This design was run with a modified .lib file in place of the original IHP SG13G2 PDK's. Gate delays, capacitances and power were changed (see the excerpt below), so these are not the results of the original IHP SG13G2. The PDK's .lef, .gds and wire RC files are unchanged.

File: config.mk
export PLATFORM = ihp-sg13g2
export DESIGN_NAME = sprite_mixer
export DESIGN_NICKNAME = d
export VERILOG_FILES = /design/src/rtl/sprite_mixer_pkg.sv /design/src/rtl/sprite_mixer_priority_encode.sv /design/src/rtl/sprite_mixer.sv
export SDC_FILE = /design/constraint.sdc
export NUM_CORES = 1
export LEC_CHECK = 0
export BUFFER_PORTS_ARGS = -buffer_cell sg13g2_buf_2
export CORE_UTILIZATION = 50
export CTS_CLUSTER_DIAMETER = 120
export DETAILED_ROUTE_END_ITERATION = 16
export GPL_TIMING_DRIVEN = 0
export LIB_FILES = /design/modified/sg13g2_stdcell_typ_1p20V_25C.lib
export PLACE_DENSITY = 0.87
export RECOVER_POWER = 50
export SLEW_MARGIN = 5
export SYNTH_ARGS = -nofsm -noshare
export SYNTH_HDL_FRONTEND = slang
export SYNTH_SLANG_ARGS = --single-unit
File: constraint.sdc
create_clock -name clk -period 0.95 [get_ports clk]
set_input_delay 0.0475 -clock clk [delete_from_list [all_inputs] [get_ports clk]]
set_output_delay 0.0475 -clock clk [all_outputs]
set_load 0.01 [all_outputs]
File: src/rtl/sprite_mixer_pkg.sv
// Shared types and pair-index helpers for the sprite mixer.
// Pair k(i,j), i<j, is enumerated (0,1),(0,2),..,(0,N-1),(1,2),.. in row-major order.
package sprite_mixer_pkg;

    typedef enum logic [1:0] {
        IDLE  = 2'd0,
        ARMED = 2'd1,
        HIT   = 2'd2
    } state_t;

    typedef logic [11:0] rgb_t;

    function automatic int num_pairs(input int n);
        return n * (n - 1) / 2;
    endfunction

    // Row i starts after sum_{r<i}(n-1-r) = i*(2n-i-1)/2 earlier pairs.
    function automatic int pair_idx(input int i, input int j, input int n);
        return i * (2 * n - i - 1) / 2 + (j - i - 1);
    endfunction

endpackage

File: src/rtl/sprite_mixer_priority_encode.sv
// Combinational priority encoder: lowest set request bit wins.
module priority_encode #(
    parameter int N = 4
) (
    input  logic [N-1:0]         req,
    output logic [$clog2(N)-1:0] idx,
    output logic                 valid
);

    localparam int IW = $clog2(N);

    // NOTE: every output gets a default before the loop, so no latch is inferred.
    always_comb begin
        idx   = '0;
        valid = 1'b0;
        // Scanning from the top lets the lowest index overwrite last.
        for (int i = N - 1; i >= 0; i--) begin
            if (req[i]) begin
                idx   = IW'(i);
                valid = 1'b1;
            end
        end
    end

endmodule

File: src/rtl/sprite_mixer.sv
// Sprite layer mixer: priority colour mux with 1-cycle latency, plus per-frame
// collision statistics latched at each start_of_frame.
module sprite_mixer
    import sprite_mixer_pkg::*;
#(
    parameter int   N_LAYERS = 4,
    parameter int   WIDTH    = 640,
    parameter int   HEIGHT   = 480,
    parameter rgb_t BG_COLOR = 12'h000
) (
    input  logic                               clk,
    input  logic                               resetN,
    input  logic [$clog2(WIDTH)-1:0]           pxl_x,
    input  logic [$clog2(HEIGHT)-1:0]          pxl_y,
    input  logic                               pxl_en,
    input  logic                               start_of_frame,
    input  logic [N_LAYERS-1:0]                layer_draw,
    input  logic [12*N_LAYERS-1:0]             layer_rgb,
    output logic [3:0]                         Red_level,
    output logic [3:0]                         Green_level,
    output logic [3:0]                         Blue_level,
    output logic [num_pairs(N_LAYERS)-1:0]     coll_pairs,
    output logic [15:0]                        coll_count,
    output logic [$clog2(WIDTH)-1:0]           coll_x,
    output logic [$clog2(HEIGHT)-1:0]          coll_y,
    output logic                               coll_valid
);

    localparam int NP = num_pairs(N_LAYERS);
    localparam int XW = $clog2(WIDTH);
    localparam int YW = $clog2(HEIGHT);
    localparam int IW = $clog2(N_LAYERS);

    // ---------------- colour path ----------------
    logic [IW-1:0] win_idx;
    logic          win_valid;
    rgb_t          pix_rgb;
    rgb_t          rgb_q;

    priority_encode #(.N(N_LAYERS)) u_priority_encode (
        .req   (layer_draw),
        .idx   (win_idx),
        .valid (win_valid)
    );

    always_comb begin
        pix_rgb = BG_COLOR;
        if (pxl_en && win_valid)
            pix_rgb = layer_rgb[win_idx*12 +: 12];
    end

    // NOTE: all state uses non-blocking assignments and is cleared by the async reset.
    always_ff @(posedge clk or negedge resetN) begin
        if (!resetN) rgb_q <= '0;
        else         rgb_q <= pix_rgb;
    end

    assign Red_level   = rgb_q[11:8];
    assign Green_level = rgb_q[7:4];
    assign Blue_level  = rgb_q[3:0];

    // ---------------- collision detect ----------------
    logic [NP-1:0] pair_hit;
    logic          coll_cycle;

    always_comb begin
        pair_hit = '0;
        for (int i = 0; i < N_LAYERS; i++)
            for (int j = i + 1; j < N_LAYERS; j++)
                pair_hit[pair_idx(i, j, N_LAYERS)] = layer_draw[i] & layer_draw[j];
    end

    // Two or more layers drawing is exactly "some pair is drawing".
    assign coll_cycle = pxl_en && (|pair_hit) && !start_of_frame;

    // ---------------- frame state machine ----------------
    state_t state_q, state_d;
    logic   acc_en, first_en, latch_en;

    always_ff @(posedge clk or negedge resetN) begin
        if (!resetN) state_q <= IDLE;
        else         state_q <= state_d;
    end

    // ARMED means "no collision yet this frame", so it also gates the first-hit capture.
    always_comb begin
        state_d  = state_q;
        acc_en   = 1'b0;
        first_en = 1'b0;
        latch_en = 1'b0;
        if (start_of_frame) begin
            state_d  = ARMED;
            latch_en = (state_q != IDLE);
        end else begin
            case (state_q)
                ARMED: if (coll_cycle) begin
                    state_d  = HIT;
                    acc_en   = 1'b1;
                    first_en = 1'b1;
                end
                HIT:   acc_en = coll_cycle;
                default: ;
            endcase
        end
    end

    // ---------------- accumulation ----------------
    logic [NP-1:0] acc_pairs;
    logic [15:0]   acc_count;
    logic [XW-1:0] first_x;
    logic [YW-1:0] first_y;

    always_ff @(posedge clk or negedge resetN) begin
        if (!resetN) begin
            acc_pairs <= '0;
            acc_count <= '0;
            first_x   <= '0;
            first_y   <= '0;
        end else if (start_of_frame) begin
            acc_pairs <= '0;
            acc_count <= '0;
            first_x   <= '0;
            first_y   <= '0;
        end else if (acc_en) begin
            acc_pairs <= acc_pairs | pair_hit;
            if (acc_count != 16'hFFFF)
                acc_count <= acc_count + 16'd1;
            if (first_en) begin
                first_x <= pxl_x;
                first_y <= pxl_y;
            end
        end
    end

    // ---------------- latched results ----------------
    always_ff @(posedge clk or negedge resetN) begin
        if (!resetN) begin
            coll_pairs <= '0;
            coll_count <= '0;
            coll_x     <= '0;
            coll_y     <= '0;
            coll_valid <= 1'b0;
        end else begin
            coll_valid <= latch_en;
            if (latch_en) begin
                coll_pairs <= acc_pairs;
                coll_count <= acc_count;
                coll_x     <= first_x;
                coll_y     <= first_y;
            end
        end
    end

endmodule

File: ihp-sg13g2_excerpts/config.mk
# Some lines of ihp-sg13g2/config.mk
# The design's config.mk overrides what is set with ?=.
export DONT_USE_CELLS += \
sg13g2_lgcp_1 \
sg13g2_sighold \
sg13g2_slgcp_1 \
sg13g2_dfrbp_2
export IO_PLACER_V ?= Metal2
export IO_PLACER_H ?= Metal3
export CORE_MARGIN ?= 17.5
export PLACE_DENSITY ?= 0.65
export MIN_ROUTING_LAYER    ?= Metal2
export MAX_ROUTING_LAYER    ?= Metal5
File: ihp-sg13g2_excerpts/tech.lef
# Some lines of ihp-sg13g2/lef/sg13g2_tech.lef
LAYER Metal1
  TYPE ROUTING ;
  DIRECTION HORIZONTAL ;
  PITCH 0.42 ;
  WIDTH 0.16 ;
END Metal1
LAYER Metal2
  TYPE ROUTING ;
  DIRECTION VERTICAL ;
  PITCH 0.48 ;
  WIDTH 0.20 ;
END Metal2
LAYER Metal3
  TYPE ROUTING ;
  DIRECTION HORIZONTAL ;
  PITCH 0.42 ;
  WIDTH 0.20 ;
END Metal3
LAYER Metal4
  TYPE ROUTING ;
  DIRECTION VERTICAL ;
  PITCH 0.48 ;
  WIDTH 0.20 ;
END Metal4
LAYER Metal5
  TYPE ROUTING ;
  DIRECTION HORIZONTAL ;
  PITCH 0.42 ;
  WIDTH 0.20 ;
END Metal5
# Some lines of ihp-sg13g2/lef/sg13g2_stdcell.lef
SITE CoreSite
  CLASS CORE ;
  SIZE 0.48 BY 3.78 ;
END CoreSite
File: ihp-sg13g2_excerpts/setRC.tcl
# Some lines of ihp-sg13g2/setRC.tcl
# Resistance in kohm and capacitance in pF, per um of wire. Final timing uses extracted values instead.
set_layer_rc -layer Metal2 -resistance 2.53519E-03 -capacitance 1.69121E-04
set_layer_rc -layer Metal3 -resistance 1.54329E-03 -capacitance 1.82832E-04
set_layer_rc -layer Metal4 -resistance 6.31424E-04 -capacitance 1.66454E-04
set_layer_rc -layer Metal5 -resistance 6.84051E-04 -capacitance 8.57431E-05
set_wire_rc -signal -resistance 2.07259E-03 -capacitance 1.73072E-04
set_wire_rc -clock -resistance 2.48603E-03 -capacitance 1.44812E-04
File: ihp-sg13g2_excerpts/modified/cells.lib
/* modified .lib: these are not the original PDK's values */
/* Excerpt of the modified library that the flow read. Cells: for some kinds of gate, the type with
   the most total area after synthesis. It also covers part of the worst setup path after layout.
   Delay tables are given for some arcs of that path, cut to the rows and columns near its slews and
   loads. Of an arc's conditions, only those that set its delay on the path are kept. The other
   tables are samples, cut to their first index points. Other cells, attributes and tables are
   omitted. */
/* /design/modified/sg13g2_stdcell_typ_1p20V_25C.lib (modified) */
library (sg13g2_stdcell_typ_1p20V_25C) {
  delay_model : table_lookup;
  capacitive_load_unit (1,pf);
  leakage_power_unit : "1pW";
  time_unit : "1ns";
  voltage_unit : "1V";
  nom_voltage : 1.2;
  power_lut_template (POWER_7x7ds1) {
    variable_1 : input_transition_time;
    variable_2 : total_output_net_capacitance;
  }
  lu_table_template (TIMING_DELAY_7x7ds1) {
    variable_1 : input_net_transition;
    variable_2 : total_output_net_capacitance;
  }
  power_lut_template (passive_POWER_7x1ds1) {
    variable_1 : input_transition_time;
  }
  cell (sg13g2_a21oi_1) {
    area : 9.072;
    cell_leakage_power : 104.174;
    pin (Y) {
      direction : "output";
      function : "!((A1*A2)+B1)";
      timing () {
        related_pin : "A1";
        timing_sense : negative_unate;
        timing_type : combinational;
        cell_rise (TIMING_DELAY_7x7ds1) {
          index_1 ("0.0186, 0.0966, 0.174");
          index_2 ("0.001, 0.0234");
          values ( \
            "0.0356518, 0.135814", \
            "0.0552123, 0.160483", \
            "0.0659198, 0.181224" \
          );
        }
      }
    }
    pin (A1) {
      direction : "input";
      capacitance : 0.00415921;
      rise_capacitance : 0.00412057;
      fall_capacitance : 0.00419785;
    }
    pin (A2) {
      direction : "input";
      capacitance : 0.0042083;
      rise_capacitance : 0.00427223;
      fall_capacitance : 0.00414436;
    }
    pin (B1) {
      direction : "input";
      capacitance : 0.00397204;
      rise_capacitance : 0.00406934;
      fall_capacitance : 0.00387475;
    }
  }
  cell (sg13g2_and4_1) {
    area : 14.5152;
    cell_leakage_power : 129.123;
    pin (X) {
      direction : "output";
      function : "(A*B*C*D)";
      timing () {
        related_pin : "A";
        timing_sense : positive_unate;
        timing_type : combinational;
        cell_rise (TIMING_DELAY_7x7ds1) {
          index_1 ("0.0186, 0.0966");
          index_2 ("0.001, 0.0234");
          values ( \
            "0.0785103, 0.135688", \
            "0.0992634, 0.156915" \
          );
        }
      }
    }
    pin (A) {
      direction : "input";
      capacitance : 0.00251196;
      rise_capacitance : 0.00249778;
      fall_capacitance : 0.00252613;
    }
    pin (B) {
      direction : "input";
      capacitance : 0.00264554;
      rise_capacitance : 0.00268208;
      fall_capacitance : 0.00260899;
    }
    pin (C) {
      direction : "input";
      capacitance : 0.00264066;
      rise_capacitance : 0.00268707;
      fall_capacitance : 0.00259425;
    }
    pin (D) {
      direction : "input";
      capacitance : 0.0026491;
      rise_capacitance : 0.00270551;
      fall_capacitance : 0.00259268;
    }
  }
  cell (sg13g2_buf_8) {
    area : 23.5872;
    cell_leakage_power : 900.497;
    pin (X) {
      direction : "output";
      function : "A";
      timing () {
        related_pin : "A";
        timing_sense : positive_unate;
        timing_type : combinational;
        cell_rise (TIMING_DELAY_7x7ds1) {
          index_1 ("0.0186, 0.0966, 0.174");
          index_2 ("0.001, 0.1872");
          values ( \
            "0.0363158, 0.0836622", \
            "0.060891, 0.109002", \
            "0.0768794, 0.126266" \
          );
        }
      }
    }
    pin (A) {
      direction : "input";
      capacitance : 0.00813749;
      rise_capacitance : 0.00827341;
      fall_capacitance : 0.00800158;
    }
  }
  cell (sg13g2_dfrbpq_1) {
    area : 48.9888;
    cell_leakage_power : 423.728;
    pin (Q) {
      direction : "output";
      function : "IQ";
      timing () {
        related_pin : "CLK";
        timing_sense : non_unate;
        timing_type : rising_edge;
        cell_rise (TIMING_DELAY_7x7ds1) {
          index_1 ("0.0186, 0.0966");
          index_2 ("0.001, 0.0234");
          values ( \
            "0.0937872, 0.132934", \
            "0.11633, 0.155821" \
          );
        }
      }
    }
    pin (CLK) {
      direction : "input";
      capacitance : 0.00373907;
      rise_capacitance : 0.00400862;
      fall_capacitance : 0.00342459;
      internal_power () {
        rise_power (passive_POWER_7x1ds1) {
          index_1 ("0.0186, 0.0966, 0.174");
          values ( \
            "0.00817463, 0.00788877, 0.00790831" \
          );
        }
      }
    }
    pin (D) {
      direction : "input";
      capacitance : 0.00191649;
      rise_capacitance : 0.00190287;
      fall_capacitance : 0.00193012;
    }
    pin (RESET_B) {
      direction : "input";
      capacitance : 0.00686699;
      rise_capacitance : 0.0068804;
      fall_capacitance : 0.00685581;
    }
    ff (IQ,IQN) {
      clear : "RESET_B'";
      clocked_on : "CLK";
      next_state : "D";
    }
  }
  cell (sg13g2_inv_1) {
    area : 5.4432;
    cell_leakage_power : 59.853;
    pin (Y) {
      direction : "output";
      function : "!(A)";
      timing () {
        related_pin : "A";
        timing_sense : negative_unate;
        timing_type : combinational;
        cell_rise (TIMING_DELAY_7x7ds1) {
          index_1 ("0.0186, 0.0966, 0.174");
          index_2 ("0.001, 0.0234");
          values ( \
            "0.0141896, 0.0585789", \
            "0.027485, 0.0878915", \
            "0.0341269, 0.111111" \
          );
        }
      }
    }
    pin (A) {
      direction : "input";
      capacitance : 0.00278143;
      rise_capacitance : 0.00283162;
      fall_capacitance : 0.00273124;
    }
  }
  cell (sg13g2_mux2_1) {
    area : 18.144;
    cell_leakage_power : 187.218;
    pin (X) {
      direction : "output";
      function : "(!S*A0)+(S*A1)";
      timing () {
        related_pin : "S";
        timing_sense : negative_unate;
        timing_type : combinational;
        when : "(A0 * !A1)";
        cell_fall (TIMING_DELAY_7x7ds1) {
          index_1 ("0.0186, 0.0966");
          index_2 ("0.001, 0.0234, 0.039");
          values ( \
            "0.0845503, 0.124857, 0.146895", \
            "0.104915, 0.145178, 0.16729" \
          );
        }
      }
      internal_power () {
        related_pin : "S";
        rise_power (POWER_7x7ds1) {
          index_1 ("0.0186, 0.0966");
          index_2 ("0.001, 0.0234, 0.039");
          values ( \
            "0.00943984, 0.00983566, 0.00986426", \
            "0.00934485, 0.0097206, 0.00978134" \
          );
        }
      }
    }
    pin (A0) {
      direction : "input";
      capacitance : 0.00386496;
      rise_capacitance : 0.00392398;
      fall_capacitance : 0.00380593;
    }
    pin (A1) {
      direction : "input";
      capacitance : 0.00400961;
      rise_capacitance : 0.00406839;
      fall_capacitance : 0.00395082;
    }
    pin (S) {
      direction : "input";
      capacitance : 0.00701993;
      rise_capacitance : 0.00708426;
      fall_capacitance : 0.0069556;
    }
  }
  cell (sg13g2_nand2_1) {
    area : 7.2576;
    cell_leakage_power : 66.6214;
    pin (Y) {
      direction : "output";
      function : "!(A*B)";
      internal_power () {
        related_pin : "B";
        rise_power (POWER_7x7ds1) {
          index_1 ("0.0186, 0.0966, 0.174");
          index_2 ("0.001, 0.0234, 0.039");
          values ( \
            "0.00191815, 0.00206323, 0.00203896", \
            "0.00176814, 0.00192937, 0.00193448", \
            "0.00188254, 0.00186873, 0.00190522" \
          );
        }
      }
    }
    pin (A) {
      direction : "input";
      capacitance : 0.00366513;
      rise_capacitance : 0.0037181;
      fall_capacitance : 0.00361216;
    }
    pin (B) {
      direction : "input";
      capacitance : 0.00378221;
      rise_capacitance : 0.00393196;
      fall_capacitance : 0.00363245;
    }
  }
  cell (sg13g2_nand3_1) {
    area : 9.072;
    pin (Y) {
      direction : "output";
      function : "!(A*B*C)";
      timing () {
        related_pin : "C";
        timing_sense : negative_unate;
        timing_type : combinational;
        cell_fall (TIMING_DELAY_7x7ds1) {
          index_1 ("0.0186, 0.0966");
          index_2 ("0.001, 0.0234");
          values ( \
            "0.0394343, 0.132834", \
            "0.0571961, 0.154396" \
          );
        }
      }
    }
    pin (A) {
      direction : "input";
      capacitance : 0.00365731;
      rise_capacitance : 0.00370299;
      fall_capacitance : 0.00361163;
    }
    pin (B) {
      direction : "input";
      capacitance : 0.00382205;
      rise_capacitance : 0.00395594;
      fall_capacitance : 0.00368817;
    }
    pin (C) {
      direction : "input";
      capacitance : 0.00378355;
      rise_capacitance : 0.00393732;
      fall_capacitance : 0.00362977;
    }
  }
  cell (sg13g2_nor2b_1) {
    area : 9.072;
    cell_leakage_power : 179.756;
    pin (Y) {
      direction : "output";
      function : "!(A+!B_N)";
    }
    pin (A) {
      direction : "input";
      capacitance : 0.00292348;
      rise_capacitance : 0.00299738;
      fall_capacitance : 0.00284958;
    }
    pin (B_N) {
      direction : "input";
      capacitance : 0.00226593;
      rise_capacitance : 0.00229613;
      fall_capacitance : 0.00223574;
    }
  }
  cell (sg13g2_nor4_2) {
    area : 21.7728;
    pin (Y) {
      direction : "output";
      function : "!(A+B+C+D)";
      timing () {
        related_pin : "B";
        timing_sense : negative_unate;
        timing_type : combinational;
        cell_rise (TIMING_DELAY_7x7ds1) {
          index_1 ("0.0186, 0.0966, 0.174");
          index_2 ("0.001, 0.0468, 0.078");
          values ( \
            "0.0627772, 0.224913, 0.333777", \
            "0.0777455, 0.240666, 0.349747", \
            "0.0874876, 0.253194, 0.362505" \
          );
        }
      }
    }
    pin (A) {
      direction : "input";
      capacitance : 0.00575888;
      rise_capacitance : 0.00569235;
      fall_capacitance : 0.0058254;
    }
    pin (B) {
      direction : "input";
      capacitance : 0.00571716;
      rise_capacitance : 0.00569981;
      fall_capacitance : 0.0057345;
    }
    pin (C) {
      direction : "input";
      capacitance : 0.00567206;
      rise_capacitance : 0.00570015;
      fall_capacitance : 0.00564397;
    }
    pin (D) {
      direction : "input";
      capacitance : 0.00553397;
      rise_capacitance : 0.00571868;
      fall_capacitance : 0.00534926;
    }
  }
  cell (sg13g2_o21ai_1) {
    area : 9.072;
    cell_leakage_power : 182.362;
    pin (Y) {
      direction : "output";
      function : "!((A1+A2)*B1)";
      timing () {
        related_pin : "A1";
        timing_sense : negative_unate;
        timing_type : combinational;
        cell_rise (TIMING_DELAY_7x7ds1) {
          index_1 ("0.0186, 0.0966, 0.174");
          index_2 ("0.001, 0.0234");
          values ( \
            "0.0461206, 0.154303", \
            "0.0657903, 0.176662", \
            "0.07858, 0.195798" \
          );
        }
      }
    }
    pin (A1) {
      direction : "input";
      capacitance : 0.00377614;
      rise_capacitance : 0.00387988;
      fall_capacitance : 0.00367239;
    }
    pin (A2) {
      direction : "input";
      capacitance : 0.00374147;
      rise_capacitance : 0.00395084;
      fall_capacitance : 0.0035321;
    }
    pin (B1) {
      direction : "input";
      capacitance : 0.00359479;
      rise_capacitance : 0.00369557;
      fall_capacitance : 0.003494;
    }
  }
  cell (sg13g2_or3_1) {
    area : 12.7008;
    cell_leakage_power : 85.3461;
    pin (X) {
      direction : "output";
      function : "(A+B+C)";
      timing () {
        related_pin : "A";
        timing_sense : positive_unate;
        timing_type : combinational;
        cell_rise (TIMING_DELAY_7x7ds1) {
          index_1 ("0.0186, 0.0966");
          index_2 ("0.001, 0.0234");
          values ( \
            "0.0367971, 0.0753523", \
            "0.0601019, 0.0988819" \
          );
        }
      }
    }
    pin (A) {
      direction : "input";
      capacitance : 0.00280177;
      rise_capacitance : 0.00281319;
      fall_capacitance : 0.00279035;
    }
    pin (B) {
      direction : "input";
      capacitance : 0.00272984;
      rise_capacitance : 0.00276953;
      fall_capacitance : 0.00269015;
    }
    pin (C) {
      direction : "input";
      capacitance : 0.00259533;
      rise_capacitance : 0.00269934;
      fall_capacitance : 0.00249132;
    }
  }
  cell (sg13g2_xnor2_1) {
    area : 14.5152;
    cell_leakage_power : 280.464;
    pin (Y) {
      direction : "output";
      function : "!(A^B)";
      timing () {
        related_pin : "A";
        timing_sense : non_unate;
        timing_type : combinational;
        cell_rise (TIMING_DELAY_7x7ds1) {
          index_1 ("0.0186, 0.0966, 0.174");
          index_2 ("0.001, 0.0234");
          values ( \
            "0.0337256, 0.115577", \
            "0.0508014, 0.135521", \
            "0.0614093, 0.152748" \
          );
        }
      }
    }
    pin (A) {
      direction : "input";
      capacitance : 0.00725211;
      rise_capacitance : 0.00729492;
      fall_capacitance : 0.00720929;
    }
    pin (B) {
      direction : "input";
      capacitance : 0.00656392;
      rise_capacitance : 0.0065914;
      fall_capacitance : 0.00653644;
    }
  }
}
# results with the modified .lib
== Word level (Yosys, flattened, before mapping) ==
Index checks and enable logic that the tools add are counted.
W data, S select, Z words.
Word-level totals
  register bits: 97
  bits of input ports: 75
  output and inout port bits: 54
  logic and storage cells: 67
Operators by class
  add/subtract/negate cells: 1
  multipliers: 1
  equal/unequal tests: 3
  shift operators: 1
  multiplexer cells: 29
  bitwise logic cells: 7
  reduce and logical (&&, ||, !) cells: 14
Operator list (count)
  $mux W16: 3
  $shiftx A48 B7 Y12: 1
  $mux W10: 3
  $mux W9: 3
  $add A16 B1 Y16 const B: 1
  $ne A16 B16 Y1 const B: 1
  $mux W2: 7
  $mux W12: 1
  $mux W6: 2
  $reduce_bool A2 Y1: 6
  $mux W1: 9
  $and A1 B1 Y1: 6
  $or A6 B6 Y6: 1
  $reduce_and A2 Y1: 3
  $reduce_or A6 Y1: 1
  $mul A2 B2 Y4 const B: 1
  $logic_and A1 B1 Y1: 3
  $eq A2 B1 Y1 const B: 1
  $eq A2 B2 Y1 const B: 1
  $pmux W1 S2: 1
  $logic_not A1 Y1: 1

== Longest topological paths before layout ==
  word-level depth: 10
  gate-level depth with buffers: 8
  depth with buffers taken out: 5

== Modules after synthesis ==
A second synthesis with hierarchy kept.
Second synthesis, totals
  cells, all modules: 374
  area, all modules: 7827.3 um^2
Modules (own cells, without submodules)
  sprite_mixer: instances 1, cells an instance 368, area an instance 7774.7 um^2
  priority_encode: instances 1, cells an instance 6, area an instance 52.6 um^2

== Worst setup path before layout ==
No wires, ideal clock.
  path type: reg2reg
  from: register acc_count[2]
  to: register acc_count[14]
  arrival time: 0.714 ns
  data required time: 0.879 ns
  slack: 0.166 ns
  stages on the path, launching flop included: 8
  path buffers: 2
  cells stage by stage: dfrbpq_1 -> and4_1 -> buf_8 -> and4_1 -> nand3_1 -> buf_4 -> nor4_2 -> mux2_1
Between the ends
  longest elaborated chain between the ends: 4
  elaborated cells on any way between the ends: 7
  those cells by class: 1 x add/sub; 1 x eq/ne; 3 x mux; 2 x reduce/logical
RTL lines
  start, declared: line sprite_mixer.sv:109  | logic [15:0] acc_count;
  start signal, assigned: line sprite_mixer.sv:127  | acc_count <= acc_count + 16'd1;
  $add A16 B1 Y16: line sprite_mixer.sv:127
  $mux W16: line sprite_mixer.sv:126  | if (acc_count != 16'hFFFF)
  $mux W16: line sprite_mixer.sv:124  | end else if (acc_en) begin
  $mux W16: line sprite_mixer.sv:119  | end else if (start_of_frame) begin
Several ways; a longest one is shown, not always the timed one. The select of a mux whose other input is x is not followed.
A chain may end at the register's enable or synchronous reset.

== Worst setup path in the final report ==
  from: register acc_count[3]
  to: register acc_count[14]
Same word-level chain as after synthesis.

== The excerpt's cells in the synthesized netlist ==
Instances and area
  dfrbpq_1: count 97, total area 4751.9 um^2
  mux2_1: count 33, total area 598.8 um^2
  nand2_1: count 55, total area 399.2 um^2
  a21oi_1: count 36, total area 326.6 um^2
  o21ai_1: count 23, total area 208.7 um^2
  buf_8: count 7, total area 165.1 um^2
  nor2b_1: count 15, total area 136.1 um^2
  inv_1: count 15, total area 81.6 um^2
  nand3_1: count 8, total area 72.6 um^2
  or3_1: count 5, total area 63.5 um^2
  and4_1: count 4, total area 58.1 um^2
  nor4_2: count 2, total area 43.5 um^2
  xnor2_1: count 1, total area 14.5 um^2
  types not in the excerpt (21): count 68, total area 1025.1 um^2
  total: count 369, total area 7945.3 um^2

== Cell delays on the worst setup path of the routed design ==
Extracted parasitics: loads include the wires, and delays are computed at the effective capacitance, not at the whole load.
Launch
  path type: reg2reg
  launch clock arrival: 0.2056 ns
Arcs
  dfrbpq_1: pins CLK to Q, transitions rise to rise, input wire delay 0.0000 ns, input slew 0.0230 ns, fanout 4, load 0.0189 pF, cell delay 0.1262 ns
  and4_1: pins D to X, transitions rise to rise, input wire delay 0.0002 ns, input slew 0.0506 ns, fanout 1, load 0.0108 pF, cell delay 0.1292 ns
  buf_8: pins A to X, transitions rise to rise, input wire delay 0.0001 ns, input slew 0.0461 ns, fanout 6, load 0.0290 pF, cell delay 0.0520 ns
  and4_1: pins A to X, transitions rise to rise, input wire delay 0.0003 ns, input slew 0.0184 ns, fanout 3, load 0.0171 pF, cell delay 0.1194 ns
  nand3_1: pins C to Y, transitions rise to fall, input wire delay 0.0003 ns, input slew 0.0638 ns, fanout 1, load 0.0046 pF, cell delay 0.0651 ns
  buf_4: pins A to X, transitions fall to fall, input wire delay 0.0000 ns, input slew 0.0646 ns, fanout 2, load 0.0088 pF, cell delay 0.0585 ns
  buf_2: pins A to X, transitions fall to fall, input wire delay 0.0001 ns, input slew 0.0152 ns, fanout 8, load 0.0477 pF, cell delay 0.0790 ns
  nor4_2: pins B to Y, transitions fall to rise, input wire delay 0.0006 ns, input slew 0.0533 ns, fanout 1, load 0.0082 pF, cell delay 0.0949 ns
  mux2_1: pins S to X, transitions rise to fall, input wire delay 0.0000 ns, input slew 0.0798 ns, fanout 1, load 0.0044 pF, cell delay 0.1067 ns
At the end point
  arrival time: 1.0385 ns
  data required time: 1.0861 ns
  slack: 0.0476 ns

# results with the modified .lib
==> flow_metrics.env <==
export IMPL_status="finished with violations"
export IMPL_violations="fanout limit"
export IMPL_fin_cells=589
export IMPL_drc=0
export IMPL_dp_hpwl_um=13140
export IMPL_p_switching_mw=1.742
export IMPL_die_w_um=161.1
export IMPL_crit_path_end="acc_count[14]"
export IMPL_numPlacedInstances=532
export IMPL_tns_ns=0
export IMPL_period_share_pct=94.99
export IMPL_r2r_end="acc_count[14]"
export IMPL_hold_viol=0
export IMPL_layout_commonest_cell="dfrbpq_1"
export IMPL_combPwrFrac_pct=11.4
export IMPL_clock_skew_final_ns=0.002378
export IMPL_synth_nets=444
export IMPL_r2r_cells=8
export IMPL_grtUsageTotal_pct=9.263
export IMPL_max_cap_violations=0
export IMPL_grt_max_degree=17
export IMPL_worst_slew_pin_slew_ns=0.3267
export IMPL_synth_cell_types=34
export IMPL_worstPathRequired_ns=1.09
export IMPL_route_vias_total=3517
export IMPL_fmax_ghz=1.108
export IMPL_wl_per_cell_um=29.60
export IMPL_grt_first_pass_wirelength_um=27000
export IMPL_leakage_nw=471.3
export IMPL_ys_flop_type="dfrbpq_1"
export IMPL_cts_max_level=4
export IMPL_synth_area_per_cell_um2=21.53
export IMPL_clk_pin_slew_ns=0.02
export IMPL_regToRegSetupSlack_ns=0.05
export IMPL_syn2layout_area_growth_pct=29.35
export IMPL_ys_seq_area_share_pct=59.81
export IMPL_netlist_instances=369
export IMPL_wirelength_um=17430
export IMPL_seq_power_share_pct=57.5
export IMPL_cts_tree="built"
export IMPL_die_area_um2=25940
export IMPL_reg2reg_from="acc_count[3]"
export IMPL_clock_path_buffers=2
export IMPL_clock_sinks=97
export IMPL_syn_cell_area_um2=7945
export IMPL_end_kind="flop"
export IMPL_cts_made_buffers=17
export IMPL_final_max_slew_viol_count=0
export IMPL_first_iter_violations=207
export IMPL_grt_ovfl_total=0
export IMPL_stdcell_area_um2=10280
export IMPL_antenna_found_initial=0
export IMPL_root_buffer="buf_4"
export IMPL_io_pins=129
export IMPL_clock_latency_ns=0.21
export IMPL_peakVddDrop_mv=13.87
export IMPL_switching_share_pct=22.84
export IMPL_gp_congestion=0.6309
export IMPL_ys_ff_latch=97
export IMPL_synth_warnings=1
export IMPL_drive_gt1_share_pct=24.62
export IMPL_core_area_um2=15210
export IMPL_period_minus_slack_ns=0.9024
export IMPL_io_buffers=126
export IMPL_viasPerCell=5.971
export IMPL_placed_area_um2=9357
export IMPL_drt_first_pass_iters=4
export IMPL_cp_start_kind="flop"
export IMPL_startpoint="acc_count[3]"
export IMPL_intPower_mw=5.884
export IMPL_setup_viol=0
export IMPL_rows=32
export IMPL_postRouteAntennaNets=0
export IMPL_relSlewSlack_pct=86.97
export IMPL_nWellTaps=0
export IMPL_fin_nets=651
export IMPL_start_util_pct=52.23
export IMPL_cp_arrival_ns=1.04
export IMPL_fanout_violations=1
export IMPL_worstHoldPathType="primary input to flop"
export IMPL_fp_dieH_um=161.1
export IMPL_grt_pass1_vias=3781
export IMPL_clkPwrFrac_pct=31.1
export IMPL_crit_type="flop to flop"
export IMPL_power_density_nw_per_um2=742.1
export IMPL_antenna_cells=0
export IMPL_cp_max_fo=8
export IMPL_final_cell_mix="96 x dfrbpq_1, 95 x buf_2, 87 x buf_1, 55 x nand2_1, 38 x a21oi_1"
metrics by stage:
step | total power, mW | hold slack, ns | worst slack [ns] | util (%)
6_report | 7.627 | 0.02175 | 0.04761 | 67.56
5_1_grt | 7.931 | 0.01502 | -0.001881 | 67.56
4_1_cts | 7.696 | 0.01075 | 0.01348 | 68.00
3_5_place_dp | 5.248 | 0.1666 | -0.08927 | 61.51
3_3_place_gp | 5.174 | 0.1638 | -0.1252 | 59.74
2_1_floorplan | 4.869 | 0.1057 | 0.1657 | -
routing by layer:
metal / routed length, µm / GRT usage (%) / vias to the layer above
Metal3: 7584 / 13.82 / 79
Metal1: - / - / 1818
Metal2: 9457 / 24.26 / 1620
Metal4: 389 / 0.2090 / 0
Metal5: 0 / 0 / -
synth_stat cells (5+ instances only):
library cell | instances | area share (%)
or3_1 | 5 | 0.80
buf_8 | 7 | 2.1
nor2_1 | 12 | 1.1
nand3_1 | 8 | 0.91
buf_1 | 12 | 1.1
mux2_1 | 33 | 7.5
mux4_1 | 12 | 5.8
nand4_1 | 8 | 1.1
nor2b_1 | 15 | 1.7
a21oi_1 | 36 | 4.1
nand2_1 | 55 | 5.0
dfrbpq_1 | 97 | 60
o21ai_1 | 23 | 2.6
inv_1 | 15 | 1.0
worst max-delay path, stage by stage, from the launching register on:
cell and delay [ns]:
dfrbpq_1 0.13, and4_1 0.13, buf_8 0.05, and4_1 0.12, nand3_1 0.07, buf_4 0.06
buf_2 0.08, nor4_2 0.09, mux2_1 0.11
cell type report:
cell class	instances	area, µm²
Fill cell	703	4935
Sequential cell	97	4754
Clock buffer	32	609.6
Timing Repair Buffer	188	1738
Multi-Input combinational cell	232	2783
Buffer	25	310.3
Inverter	15	81.65
power by group through the flow:
stage | logic, mW | clock network [mW] | registers [mW]
after floorplan | 0.441 | 0 | 4.43
after global placement | 0.765 | 0 | 4.41
after detailed placement | 0.833 | 0 | 4.42
after CTS | 0.881 | 2.43 | 4.39
after global routing | 0.945 | 2.59 | 4.40
final | 0.868 | 2.37 | 4.39
registers in the layout, summed over array words and instances (netlist names):
name and flops:
first_y 9, first_x 10, rgb_q 12, acc_pairs 6, coll_pairs 6, coll_count 16
coll_y 9, coll_x 10, coll_valid 1, acc_count 16, state_q 2
logic make-up (layout without fill, tap and decap cells):
| family | Yosys count | count (layout) | share of synthesized area [%] |
|---|---|---|---|
| buf+inv | 40 | 260 | 5.024 |
| compound gates | 63 | 63 | 7.445 |
| mux | 46 | 46 | 13.54 |
| xor+xnor | 2 | 2 | 0.3654 |
| simple gates | 121 | 121 | 13.82 |
| flops | 97 | 97 | 59.81 |
worst min-delay path by stage:
stage | start | endpoint | slack (ns) | cells after the start
after floorplan | resetN | acc_count[0] | 0.11 | 0
after global placement | pxl_y[0] | first_y[0] | 0.16 | 3
after detailed placement | pxl_x[5] | first_x[5] | 0.17 | 3
after CTS | start_of_frame | acc_count[15] | 0.01 | 3
after global routing | layer_rgb[45] | rgb_q[9] | 0.02 | 3
final | start_of_frame | acc_count[15] | 0.02 | 3
repair_timing:
action	CTS	global route
setup endpoints to repair	1	13
hold endpoints to repair	28	0
hold buffers	23	0
resized for setup	1	4
setup buffers	0	2
pin swaps	0	2
No activity file was read; power rests on OpenSTA's default activity.
